===== src/rtl/stack_call_ctrl.sv =====
// Arbiter/sequencer sharing the LEG hardware Stack between CALL/RET and PUSH/POP traffic.
// Runs one operation at a time (IDLE -> ISSUE -> DONE), tracks depth and blocks over/underflow.
module stack_call_ctrl #(
   parameter int DATA_W = 8,
   parameter int DEPTH  = 15,
   parameter int CNT_W  = 4
) (
   input  logic              clk,
   input  logic              rst,
   input  logic              CALL,
   input  logic              RET,
   input  logic              PUSH_REQ,
   input  logic              POP_REQ,
   input  logic [DATA_W-1:0] PC_NEXT,
   input  logic [DATA_W-1:0] DATA_IN,
   input  logic [DATA_W-1:0] STK_TOP,
   input  logic              CLR_ERR,
   output logic              STK_PUSH,
   output logic              STK_POP,
   output logic [DATA_W-1:0] STK_VALUE,
   output logic              ACK_CALL,
   output logic              ACK_RET,
   output logic              ACK_PUSH,
   output logic              ACK_POP,
   output logic [DATA_W-1:0] RET_ADDR,
   output logic              RET_VALID,
   output logic [DATA_W-1:0] POP_DATA,
   output logic              POP_VALID,
   output logic [CNT_W-1:0]  COUNT,
   output logic              FULL,
   output logic              EMPTY,
   output logic              OVERFLOW,
   output logic              UNDERFLOW,
   output logic              BUSY
);

   localparam logic [1:0] ST_IDLE  = 2'd0;
   localparam logic [1:0] ST_ISSUE = 2'd1;
   localparam logic [1:0] ST_DONE  = 2'd2;

   localparam logic [1:0] OP_RET  = 2'd0;
   localparam logic [1:0] OP_CALL = 2'd1;
   localparam logic [1:0] OP_POP  = 2'd2;
   localparam logic [1:0] OP_PUSH = 2'd3;

   localparam logic [CNT_W-1:0] DEPTH_C = CNT_W'(DEPTH);

   logic [1:0]        state;
   logic [1:0]        op;
   logic [DATA_W-1:0] op_val;
   logic [CNT_W-1:0]  count;
   logic              ovf_q;
   logic              udf_q;
   logic [DATA_W-1:0] ret_addr_q;
   logic [DATA_W-1:0] pop_data_q;

   logic              req_any;
   logic [1:0]        win_op;
   logic [DATA_W-1:0] win_val;
   logic              in_issue;
   logic              in_done;
   logic              op_is_push;
   logic              is_full;
   logic              is_empty;
   logic              do_push;
   logic              do_pop;
   logic              set_ovf;
   logic              set_udf;
   logic [DATA_W-1:0] pop_val;

   // Depth update that can never wrap past 0 or DEPTH.
   function automatic logic [CNT_W-1:0] sat_count(input logic [CNT_W-1:0] cnt,
                                                  input logic inc, input logic dec);
      logic [CNT_W-1:0] r;
      r = cnt;
      if (inc && cnt != DEPTH_C)
         r = cnt + CNT_W'(1);
      else if (dec && cnt != '0)
         r = cnt - CNT_W'(1);
      return r;
   endfunction

   // Sticky flag: a set in the same cycle as a clear takes precedence.
   function automatic logic sticky_next(input logic cur, input logic set, input logic clr);
      return set | (cur & ~clr);
   endfunction

   // Fixed priority RET > CALL > POP_REQ > PUSH_REQ; losers simply stay asserted.
   always_comb begin
      req_any = RET | CALL | POP_REQ | PUSH_REQ;
      win_op  = OP_PUSH;
      win_val = DATA_IN;
      if (RET) begin
         win_op = OP_RET;
      end else if (CALL) begin
         win_op  = OP_CALL;
         win_val = PC_NEXT;
      end else if (POP_REQ) begin
         win_op = OP_POP;
      end
   end

   assign in_issue   = (state == ST_ISSUE);
   assign in_done    = (state == ST_DONE);
   assign op_is_push = (op == OP_CALL) || (op == OP_PUSH);
   assign is_full    = (count == DEPTH_C);
   assign is_empty   = (count == '0);

   assign do_push = in_issue &  op_is_push & ~is_full;
   assign do_pop  = in_issue & ~op_is_push & ~is_empty;
   assign set_ovf = in_issue &  op_is_push &  is_full;
   assign set_udf = in_issue & ~op_is_push &  is_empty;
   assign pop_val = do_pop ? STK_TOP : '0;

   // Control state: FSM, depth, sticky errors and the registered pop results.
   always_ff @(posedge clk or posedge rst) begin
      if (rst) begin
         state      <= ST_IDLE;
         op         <= OP_RET;
         count      <= '0;
         ovf_q      <= 1'b0;
         udf_q      <= 1'b0;
         ret_addr_q <= '0;
         pop_data_q <= '0;
      end else begin
         case (state)
            ST_IDLE: begin
               if (req_any) begin
                  op    <= win_op;
                  state <= ST_ISSUE;
               end
            end
            ST_ISSUE: state <= ST_DONE;
            default:  state <= ST_IDLE;
         endcase

         count <= sat_count(count, do_push, do_pop);
         ovf_q <= sticky_next(ovf_q, set_ovf, CLR_ERR);
         udf_q <= sticky_next(udf_q, set_udf, CLR_ERR);

         if (in_issue && op == OP_RET)
            ret_addr_q <= pop_val;
         if (in_issue && op == OP_POP)
            pop_data_q <= pop_val;
      end
   end

   // Operand latched with the winner; only observed on STK_VALUE during ISSUE.
   always_ff @(posedge clk) begin
      if (state == ST_IDLE && req_any)
         op_val <= win_val;
   end

   assign STK_PUSH  = do_push;
   assign STK_POP   = do_pop;
   assign STK_VALUE = do_push ? op_val : '0;

   assign ACK_RET  = in_issue && (op == OP_RET);
   assign ACK_CALL = in_issue && (op == OP_CALL);
   assign ACK_POP  = in_issue && (op == OP_POP);
   assign ACK_PUSH = in_issue && (op == OP_PUSH);

   assign RET_VALID = in_done && (op == OP_RET);
   assign POP_VALID = in_done && (op == OP_POP);
   assign RET_ADDR  = ret_addr_q;
   assign POP_DATA  = pop_data_q;

   assign COUNT     = count;
   assign FULL      = is_full;
   assign EMPTY     = is_empty;
   assign OVERFLOW  = ovf_q;
   assign UNDERFLOW = udf_q;
   assign BUSY      = (state != ST_IDLE);

endmodule


===== config.mk =====
export PLATFORM = asap7
export DESIGN_NAME = stack_call_ctrl
export DESIGN_NICKNAME = d
export VERILOG_FILES = /design/src/rtl/stack_call_ctrl.sv
export SDC_FILE = /design/constraint.sdc
export NUM_CORES = 1
export LEC_CHECK = 0
export BUFFER_PORTS_ARGS = -buffer_cell BUFx2_ASAP7_75t_R
export CELL_PAD_IN_SITES_DETAIL_PLACEMENT = 0
export CELL_PAD_IN_SITES_GLOBAL_PLACEMENT = 1
export CORE_MARGIN = 1
export CORE_UTILIZATION = 39
export CORNER = TC
export DETAILED_ROUTE_END_ITERATION = 10
export PLACE_DENSITY = 0.87
export SLEW_MARGIN = 20
export SYNTH_ARGS = -nofsm -noshare
export SYNTH_HDL_FRONTEND = slang
export SYNTH_SLANG_ARGS = --single-unit

===== constraint.sdc =====
# times in ps, capacitances in fF
create_clock -name clk -period 363 [get_ports clk]
set_input_delay 0 -clock clk [delete_from_list [all_inputs] [get_ports clk]]
set_output_delay 0 -clock clk [all_outputs]
set_load 5 [all_outputs]

; ---- After elaboration in Yosys (flattened, before gate mapping)
; Cells that the tools add are included.
[totals]
out_inout_bits = 41
elab_cells = 63
register_bits = 34
in_bits = 31
[classes]
n_eq_ne = 8
n_addsub = 2
reduce_logical = 17
bitwise_logic = 17
mux = 11
[op_table]
columns = cell, n
row1 = $mux W8, 4
row2 = $logic_and A1 B1 Y1, 9
row3 = $and A1 B1 Y1, 8
row4 = $mux W4, 2
row5 = $eq A2 B2 Y1 const B, 3
row6 = $mux W2, 3
row7 = $or A1 B1 Y1, 5
row8 = $add A4 B1 Y4 const B, 1
row9 = $eq A2 B1 Y1 const B, 2
row10 = $eq A4 B4 Y1 const B, 1
row11 = $logic_not A2 Y1, 2
row12 = $logic_not A4 Y1, 1
row13 = $ne A4 B4 Y1 const B, 1
row14 = $not A1 Y1, 4
row15 = $pmux W2 S2, 1
row16 = $reduce_bool A2 Y1, 2
row17 = $reduce_bool A4 Y1, 1
row18 = $sub A4 B1 Y4 const B, 1
row19 = $ne A2 B2 Y1 const B, 1
row20 = $reduce_and A2 Y1, 1
row21 = $logic_or A1 B1 Y1, 1
row22 = $mux W1, 1

; ---- Logic depth before layout (Yosys ltp)
; Gate-level depths: netlist of run 1.
[depth]
depth_word = 8
mapped_depth = 8

; ---- Worst setup path after synthesis of run 1
; No wires, ideal clock.
[synth_timing]
path_type = register to register
startpoint = register state[1]
endpoint = register count[2] (netlist: COUNT[2])
t_required_ps = 354.4
arrival_time_ps = 308.9
path_slack_ps = 45.4
stages_incl_launch_ff = 9
period_less_slack_ps = 317.6
path_cell_list = DFFASRHQNx1 > INVx2 > OR3x2 > OR2x6 > BUFx12f > FAx1 > AND4x1 > AO32x1 > XNOR2x2
[synth_via]
elab_chain_len = 5
elab_cells_between_ends = 9
classes_between = eq/ne: 1 / mux: 1 / bitwise: 4 / reduce/logical: 3
[synth_lines]
columns = element, line_no
row1 = "start, declared", 48  ; logic [1:0] state;
row2 = "start signal, assigned", 118  ; state <= ST_IDLE;
row3 = "start signal, assigned", 130  ; state <= ST_ISSUE;
row4 = "start signal, assigned", 133  ; ST_ISSUE: state <= ST_DONE;
row5 = $eq A2 B1 Y1 (*), 103  ; assign in_issue = (state == ST_ISSUE);
row6 = "$and A1 B1 Y1, on equally long branches (2 in series)", "109, 110"
row7 = "$logic_and A1 B1 Y1, on equally long branches", "76, 78"
row8 = $mux W4 / $reduce_bool A2 Y1 (equally long branches), n/a
row9 = "end signal, assigned", 137  ; count <= sat_count(count, do_push, do_pop);
row10 = "end, declared", 51  ; logic [CNT_W-1:0] count;
; Mark *: on every way between the ends. The rest lies on a longest branch, timed or not.
; A chain may end at the register's enable or synchronous reset.

; ---- Final worst setup path of run 1
; Ends and elaborated chain as after synthesis.

==> results of run 1 <==
==> worst max-delay path by stage <==
stage	start	to	slack, ps	depth (start not counted)
global route	state[1]$_DFFE_PP0P_	COUNT[2]$_DFFE_PP0P_	31	7
CTS	state[1]$_DFFE_PP0P_	COUNT[2]$_DFFE_PP0P_	39	7
finish	state[1]$_DFFE_PP0P_	COUNT[2]$_DFFE_PP0P_	40	7
floorplan	state[1]$_DFFE_PP0P_	COUNT[2]$_DFFE_PP0P_	45	8
global placement	state[1]$_DFFE_PP0P_	COUNT[2]$_DFFE_PP0P_	45	7
detailed placement	state[1]$_DFFE_PP0P_	COUNT[2]$_DFFE_PP0P_	41	7
==> where the power goes <==
group	switching, mW	internal, mW	total [mW]
Sequential	0.0323	0.182	0.215
Combinational	0.230	0.174	0.404
Clock	0.0340	0.0194	0.0534
Total	0.297	0.375	0.672
==> registers in the layout, summed over array words and instances, names as in the netlist <==
register   cells
OVERFLOW       1
op_val         8
COUNT          4
op             2
state          2
POP_DATA       8
RET_ADDR       8
UNDERFLOW      1
==> metrics by stage <==
step / power, mW / util (%) / std cells / setup slack [ps]
final: 0.672 / 57.8 / 391 / 40.0
after global routing: 0.697 / 57.8 / 391 / 31.2
after CTS: 0.675 / 57.3 / 387 / 39.2
after detailed placement: 0.617 / 52.7 / 347 / 40.9
after global placement: 0.614 / 52.7 / 347 / 45.1
after floorplan: 0.542 / - / 223 / 45.4
==> layout by cell type (no fill, tap or decap) <==
cell and n:
AND2x2 28, AND3x1 9, AND4x1 3, AO21x1 27, AO21x2 1, AO32x1 4
AOI211x1 1, AOI21x1 1, AOI22x1 1, BUFx2 115, BUFx3 2, DFFASRHQNx1 26
DFFHQNx1 8, FAx1 1, INVx1 34, INVx2 3, INVx3 1, INVx8 1
NAND2x1 10, NOR2x1 11, OA211x2 1, OA21x2 9, OR2x6 1, OR3x1 1
OR3x2 1, OR4x1 5, TIEHIx1 26, XNOR2x1 1, XNOR2x2 1
==> layout make-up <==
class	instances	area, sq um	share of cell area, %
tie cells	26	1.14	3.10
flip-flops and latches	34	12.2	33.3
clock buffers	7	0.510	1.39
multi-input cells	117	11.2	30.5
inverters	39	1.88	5.13
repair buffers	110	8.05	22.0
well taps	58	1.69	4.61
==> repair_timing <==
action | CTS | global route
hold buffers | 33 | 4
resized for setup | 0 | 0
endpoints found under the hold margin | 27 | 7
==> worst register-to-register path, stage by stage, from the launching register on <==
cell         delay, ps
DFFASRHQNx1         82
INVx2               21
OR3x2               46
OR2x6               41
FAx1                35
AND4x1              35
AO32x1              27
XNOR2x2             24
==> cell families after synthesis <==
group,count (synthesis),share of synthesized area (%)
AO/OA/AOI/OAI,45,16.9
XOR/XNOR,2,1.29
adder cells (fa/ha/maj),1,0.784
flip-flops,34,46.8
other,1,0.168
buffers and inverters,46,9.97
AND/OR/NAND/NOR,69,24.0
==> metal layers <==
| metal | global-route usage, % | wire length (um) | vias up | part of all wire (%) |
|---|---|---|---|---|
| M1 | - | - | 869 | - |
| M2 | 14.2 | 206 | 1086 | 37 |
| M3 | 13.2 | 252 | 115 | 45 |
| M4 | 2.54 | 56 | 45 | 10 |
| M5 | 3.99 | 42 | 0 | 7.5 |
| M6 | 0 | 0 | 0 | 0 |
| M7 | 0 | 0 | - | 0 |
==> summary.txt, run 1 <==
Syn-to-layout area delta - 40.8%
nets@finish - 365
Setup violations, final - 0
First-pass DRT Iterations - 3
Worst path slowest cell - DFFASRHQNx1
max frequency - 3100 MHz
Initial DRC Count - 23
Clock Sinks - 34
gr ovfl total - 0
Synth top cells by count - INVx1, AND2x2, AO21x1
most numerous cell in the Yosys netlist - INVx1
Initial Util - 41.0%
CTS tree - built
post-synthesis sequential area ratio - 46.8%
final instance area - 36.7 sq um
port bufs - 71
drt total wl - 557 um
post-route ant nets - 0
die width - 10.2 um
run status - finished with violations
total CTS buffers - 5
first-pass GRT wire length - 890 um
RSZ-0062 raised after global routing - false
drt wl/cell - 1.42 um
#FFs+latches synth - 34
CP max FO - 10
r2r startpoint - state[1]$_DFFE_PP0P_
antenna diode count - 0
Core Region - 63.4 sq um
number of fill cells - 383
WHS - -2.41 ps
total track usage - 6.87%
failing checks - hold timing
pwr/cell area - 18,300 nW/um^2
Setup TNS Final - 0 ps
crit path DAT - 363 ps
fraction of layout instances using a drive strength above 1 - 49.2%
Root Buffer - BUFx2
crit start category - register
max-slew violation count - 0
sequence of cells on the critical path - INVx2 -> OR3x2 -> OR2x6 -> FAx1 -> AND4x1 -> AO32x1 -> XNOR2x2
R2R Setup Slk - 40 ps
postcts setup bufs - 0
GP Congestion - 0.522
Post-Syn Instances - 198
DR vias/cell - 5.41
vias in the first global route - 2,104
slew margin rel. - 32.7%
Synth async-reset ratio - 76.5%
worst hold path type - primary input to async pin
max-cap check violation count - 0
Syn Area/Cell - 0.131 sq um
Cell Rows - 29
period utilization - 89.0%
Worst-Margin Slew - 215 ps
Setup CP Type - register to register
count of cell types in the netlist - 30
Skew-Pair Late Insertion Delay - 52 ps
Die ar. - 103 sq um
placed inst area - 33.4 sq um
synth top area cells - DFFASRHQNx1, AND2x2, AO21x1, DFFHQNx1, INVx1
CP peak stage delay - 82 ps
Synth top area share - 37.9%
largest net degree at the start of global routing - 27
Final Hold Fails - 10
Worst Clk Skew - 5.64 ps
Clock Tree Buf Depth - 2
# IOs - 72
Synth Cell Area - 26.0 sq um
Reg-to-Reg End - COUNT[2]$_DFFE_PP0P_
Critical Path RT - 403 ps
routed vias - 2,115
YS warnings - 1
top_reg_cell synth - DFFASRHQNx1
DRC - 0
Yosys top cell by area - DFFASRHQNx1
H-tree levels - 2
crit path capture type - register
min Tclk post-route - 323 ps
peak supply drop - 3.63 mV
Top Family by Delay on Critical Path - simple AND/OR/NAND/NOR gates
Leak - 26.6 nW
Die H - 10.2 um
hpwl dp - 420 um
Worst R2R Path Depth - 7
clock-pin slew on the worst setup and hold paths - 31 ps
critical path buffer and inverter count - 1
(Power assumes the default switching activity.)
==> run 2, diff against run 1 <==
--- a/config.mk
+++ b/config.mk
@@ -5,14 +5,14 @@
 export SDC_FILE = /design/constraint.sdc
 export NUM_CORES = 1
 export LEC_CHECK = 0
-export BUFFER_PORTS_ARGS = -buffer_cell BUFx2_ASAP7_75t_R
 export CELL_PAD_IN_SITES_DETAIL_PLACEMENT = 0
 export CELL_PAD_IN_SITES_GLOBAL_PLACEMENT = 1
 export CORE_MARGIN = 1
-export CORE_UTILIZATION = 39
+export CORE_UTILIZATION = 47
 export CORNER = TC
 export DETAILED_ROUTE_END_ITERATION = 10
-export PLACE_DENSITY = 0.87
+export DONT_BUFFER_PORTS = 1
+export PLACE_DENSITY = 0.85
 export SLEW_MARGIN = 20
 export SYNTH_ARGS = -nofsm -noshare
 export SYNTH_HDL_FRONTEND = slang
==> summary.txt, run 2 (same netlist as run 1, synthesis figures left out) <==
run status - finished clean
vias in the first global route - 1,916
Top Family by Delay on Critical Path - simple AND/OR/NAND/NOR gates
H-tree levels - 2
commonest cells after routing, fill and taps aside - BUFx2, INVx1, AND2x2
number of fill cells - 299
RSZ-0062 raised after global routing - false
slew margin rel. - 54.2%
Worst-Margin Slew - 147 ps
largest net degree at the start of global routing - 19
final instance area - 34.5 sq um
Skew-Pair Late Insertion Delay - 52 ps
Clock Tree Buf Depth - 2
# IOs - 72
critical path buffer and inverter count - 1
Setup TNS Final - 0 ps
CP peak stage delay - 81 ps
CTS tree - built
min Tclk post-route - 317 ps
Final Hold Fails - 0
Worst R2R Path Depth - 7
Die H - 9.44 um
pwr/cell area - 20,100 nW/um^2
Setup violations, final - 0
R2R Setup Slk - 46 ps
Leak - 24.1 nW
Cell Rows - 27
max-cap check violation count - 0
post-route ant nets - 0
clock-pin slew on the worst setup and hold paths - 30 ps
antenna diode count - 0
routed vias - 1,996
nets@finish - 332
max-slew violation count - 0
First-pass DRT Iterations - 4
Die ar. - 89.1 sq um
M2 Wirelength - 184 um
GRT Max-Usage Layer - M3
GRT M3 Usage - 16.7%
sequence of cells on the critical path - OR4x1 -> INVx3 -> OR2x6 -> FAx1 -> AND4x1 -> AO32x1 -> XNOR2x2
drt wl/cell - 1.58 um
Worst path slowest cell - DFFASRHQNx1
total track usage - 8.04%
DRC - 0
commonest non-fill, non-tap cell in the layout - BUFx2
hpwl dp - 380 um
M2 track demand over resource - 15.3%
Initial Util - 48.3%
Critical Path RT - 402 ps
total CTS buffers - 5
peak supply drop - 3.65 mV
Reg-to-Reg End - COUNT[2]$_DFFE_PP0P_
drt total wl - 561 um
first-pass GRT wire length - 882 um
Core Region - 53.9 sq um
GP Congestion - 0.536
crit path DAT - 356 ps
crit start category - register
max frequency - 3160 MHz
Worst Clk Skew - 4.47 ps
Setup CP Type - register to register
Syn-to-layout area delta - 32.7%
DR vias/cell - 5.62
gr ovfl total - 0
period utilization - 87.3%
CP max FO - 10
WHS - 2.06 ps
placed inst area - 28.5 sq um
worst hold path type - primary input to async pin
routed length on M3 - 275 um
Initial DRC Count - 23
GR Layer Usage M4 - 4.21%
fraction of layout instances using a drive strength above 1 - 43.9%
port bufs - 0
Root Buffer - BUFx2
crit path capture type - register
die width - 9.44 um
r2r startpoint - COUNT[0]$_DFFE_PP0P_
postcts setup bufs - 0
Clock Sinks - 34
DR WL M4 - 64 um
[run 2: through the flow]
step,power [mW],util (%),setup slack (ps),std cells
4_1_cts,0.693,64.0,45.7,355
2_1_floorplan,0.542,-,45.4,223
3_3_place_gp,0.567,52.9,52.8,276
5_1_grt,0.716,64.0,38.1,355
3_5_place_dp,0.568,52.9,50.5,276
6_report,0.692,64.0,46.1,355
[run 2: repair_timing]
item,in CTS,in global routing
gates resized for setup,0,0
endpoints found under the hold margin,54,0
hold buffers,71,0
[run 2: where the power goes]
part	total, mW	switching [mW]	internal, mW	leakage (nW)
Sequential	0.213	0.0305	0.182	6.13
Combinational	0.404	0.233	0.171	16.9
Clock	0.0755	0.0374	0.0380	1.03
Total	0.692	0.301	0.391	24.1
[run 2: tightest hold or removal path, stage by stage]
cell and delay, ps:
BUFx2 15, BUFx2 17, BUFx2 17, INVx1 9, BUFx2 32
[run 2: layout make-up]
class	instances	area, sq um	share of cell area [%]
sequential	34	12.2	35.3
clock inverter	1	0.0729	0.211
clock buffer	7	0.773	2.24
tie	26	1.14	3.29
inverter	39	1.88	5.45
multi-input combinational	117	11.2	32.4
timing repair buffer	77	5.70	16.5
tap	54	1.57	4.56
[run 2: per-layer routing]
metal / up-vias / share of wire (%)
M1: 803 / -
M3: 129 / 49
M5: 2 / 6.6
M7: - / 0
M6: 0 / 0
M4: 41 / 11
M2: 1021 / 33
[run 2: worst max-delay path by stage]
stage                               from                   end  cells after the start
floorplan           state[1]$_DFFE_PP0P_  COUNT[2]$_DFFE_PP0P_                      8
global placement    COUNT[0]$_DFFE_PP0P_  COUNT[2]$_DFFE_PP0P_                      7
detailed placement  COUNT[0]$_DFFE_PP0P_  COUNT[2]$_DFFE_PP0P_                      7
CTS                 COUNT[0]$_DFFE_PP0P_  COUNT[2]$_DFFE_PP0P_                      7
global route        COUNT[0]$_DFFE_PP0P_  COUNT[2]$_DFFE_PP0P_                      7
finish              COUNT[0]$_DFFE_PP0P_  COUNT[2]$_DFFE_PP0P_                      7
==> run 3, diff against run 2 <==
--- a/config.mk
+++ b/config.mk
@@ -13,6 +13,8 @@
 export DETAILED_ROUTE_END_ITERATION = 10
 export DONT_BUFFER_PORTS = 1
 export PLACE_DENSITY = 0.85
+export RECOVER_POWER = 50
+export SETUP_SLACK_MARGIN = 50.0
 export SLEW_MARGIN = 20
 export SYNTH_ARGS = -nofsm -noshare
 export SYNTH_HDL_FRONTEND = slang
==> summary.txt, run 3 (same netlist as run 1, synthesis figures left out) <==
crit path launch - COUNT[3]$_DFFE_PP0P_
H-tree levels - 2
Root Buffer - BUFx2
crit path capture type - register
Skew-Pair Late Insertion Delay - 51 ps
antenna diode count - 0
clock-pin slew on the worst setup and hold paths - 30 ps
crit path DAT - 338 ps
Initial Util - 48.3%
Worst Clk Skew - 3.90 ps
total track usage - 8.08%
first-pass GRT wire length - 894 um
routed vias - 2,038
Core Region - 53.9 sq um
PnR worst setup slack - 63.2 ps
worst hold path type - primary input to register
Setup CP Type - register to register
post-route ant nets - 0
CP peak stage delay - 75 ps
Setup TNS Final - 0 ps
CP max FO - 4
die width - 9.44 um
gr ovfl total - 0
vias in the first global route - 1,941
drt wl/cell - 1.61 um
max frequency - 3340 MHz
Worst path slowest cell - DFFASRHQNx1
Critical Path RT - 401 ps
slew margin rel. - 54.5%
r2r startpoint - COUNT[3]$_DFFE_PP0P_
max-slew violation count - 0
largest net degree at the start of global routing - 19
Leak - 24.1 nW
run status - finished clean
nets@finish - 334
commonest non-fill, non-tap cell in the layout - BUFx2
GP Congestion - 0.541
sequence of cells on the critical path - OR4x1 -> INVx3 -> OR2x6 -> FAx1 -> AND4x1 -> AO32x1 -> XNOR2x2
max-cap check violation count - 0
Cell Rows - 27
Post-Place Cells - 276
Worst-Margin Slew - 146 ps
DRC - 0
Clock Sinks - 34
RSZ-0062 raised after global routing - false
Final Util - 64.0%
hpwl dp - 398 um
number of fill cells - 294
total CTS buffers - 5
Final Non-Filler Cells - 357
Setup violations, final - 0
CTS tree - built
commonest cells after routing, fill and taps aside - BUFx2, INVx1, AND2x2
period utilization - 82.6%
First-pass DRT Iterations - 4
Initial DRC Count - 31
Die H - 9.44 um
Final Total Pwr - 0.685 mW
post_cts resized - 0
min Tclk post-route - 300 ps
port bufs - 0
startpoint of the worst hold path - CLR_ERR
# IOs - 72
DR vias/cell - 5.71
fraction of layout instances using a drive strength above 1 - 44.2%
Clock Tree Buf Depth - 2
crit start category - register
pwr/cell area - 19,900 nW/um^2
Die ar. - 89.1 sq um
Syn-to-layout area delta - 32.6%
pre-CTS setup slack - 50.7 ps
peak supply drop - 3.65 mV
Final Hold Fails - 0
drt total wl - 573 um
-- run 3: cell types whose count changed in the layout (fill, tap and decap cells not counted) --
cell,delta
BUFx3,+3
BUFx4f,+1
BUFx10,-2
-- run 3: final timing paths --
check | cells past startpoint | end | slack [ps]
setup / recovery | 7 | COUNT[2]$_DFFE_PP0P_ | 63
hold / removal | 5 | UNDERFLOW$_DFF_PP0_ | 2
setup reg to reg | 7 | COUNT[2]$_DFFE_PP0P_ | 63
hold reg to reg | 2 | COUNT[3]$_DFFE_PP0P_ | 76
max in group asynchronous | 5 | OVERFLOW$_DFF_PP0_ | 266
min in group asynchronous | 4 | RET_ADDR[7]$_DFFE_PP0P_ | 6
-- run 3: metrics by stage --
step                      hold WS [ps]  cell area (sq um)
after CTS                        0.138               34.0
after global routing             0.513               34.5
after detailed placement          14.1               28.5
final                             2.04               34.5
after floorplan                   12.2               27.1
after global placement            13.6               28.5
-- run 3: layout make-up --
cell class | count | area, sq um | share of cell area, %
multi-input combinational | 117 | 11.2 | 32.5
timing repair buffer | 79 | 5.89 | 17.1
tie | 26 | 1.14 | 3.30
tap | 54 | 1.57 | 4.56
clock buffer | 7 | 0.554 | 1.61
sequential | 34 | 12.2 | 35.3
inverter | 39 | 1.88 | 5.45
clock inverter | 1 | 0.0729 | 0.211
-- run 3: power by group --
part	leakage [nW]	switching (mW)	internal (mW)
clock	0.622	0.0363	0.0228
combinational	17.4	0.240	0.176
sequential	6.13	0.0282	0.182
-- run 3: timing repair --
| action | CTS | global route |
|---|---|---|
| setup buffers | 2 | 4 |
| hold buffers | 64 | 3 |
| pin swaps | 0 | 1 |
| endpoints found under the setup margin | 1 | 1 |
| endpoints found under the hold margin | 54 | 5 |
-- run 3: worst max-delay path, delay by kind of cell (launching register included) --
family          cells  cell delay, ps
compound gates      1              30
xor+xnor            1              29
fa+ha+maj           1              24
buf+inv             1              21
flops               1              75
simple gates        3             107
-- run 3: layer usage --
layer | up-vias | GRT usage [%] | routed length, um
M1 | 808 | - | -
M6 | 0 | 0 | 0
M3 | 146 | 16.9 | 287
M7 | - | 0 | 0
M4 | 44 | 4.49 | 73
M2 | 1040 | 15.4 | 181
M5 | 0 | 2.75 | 30
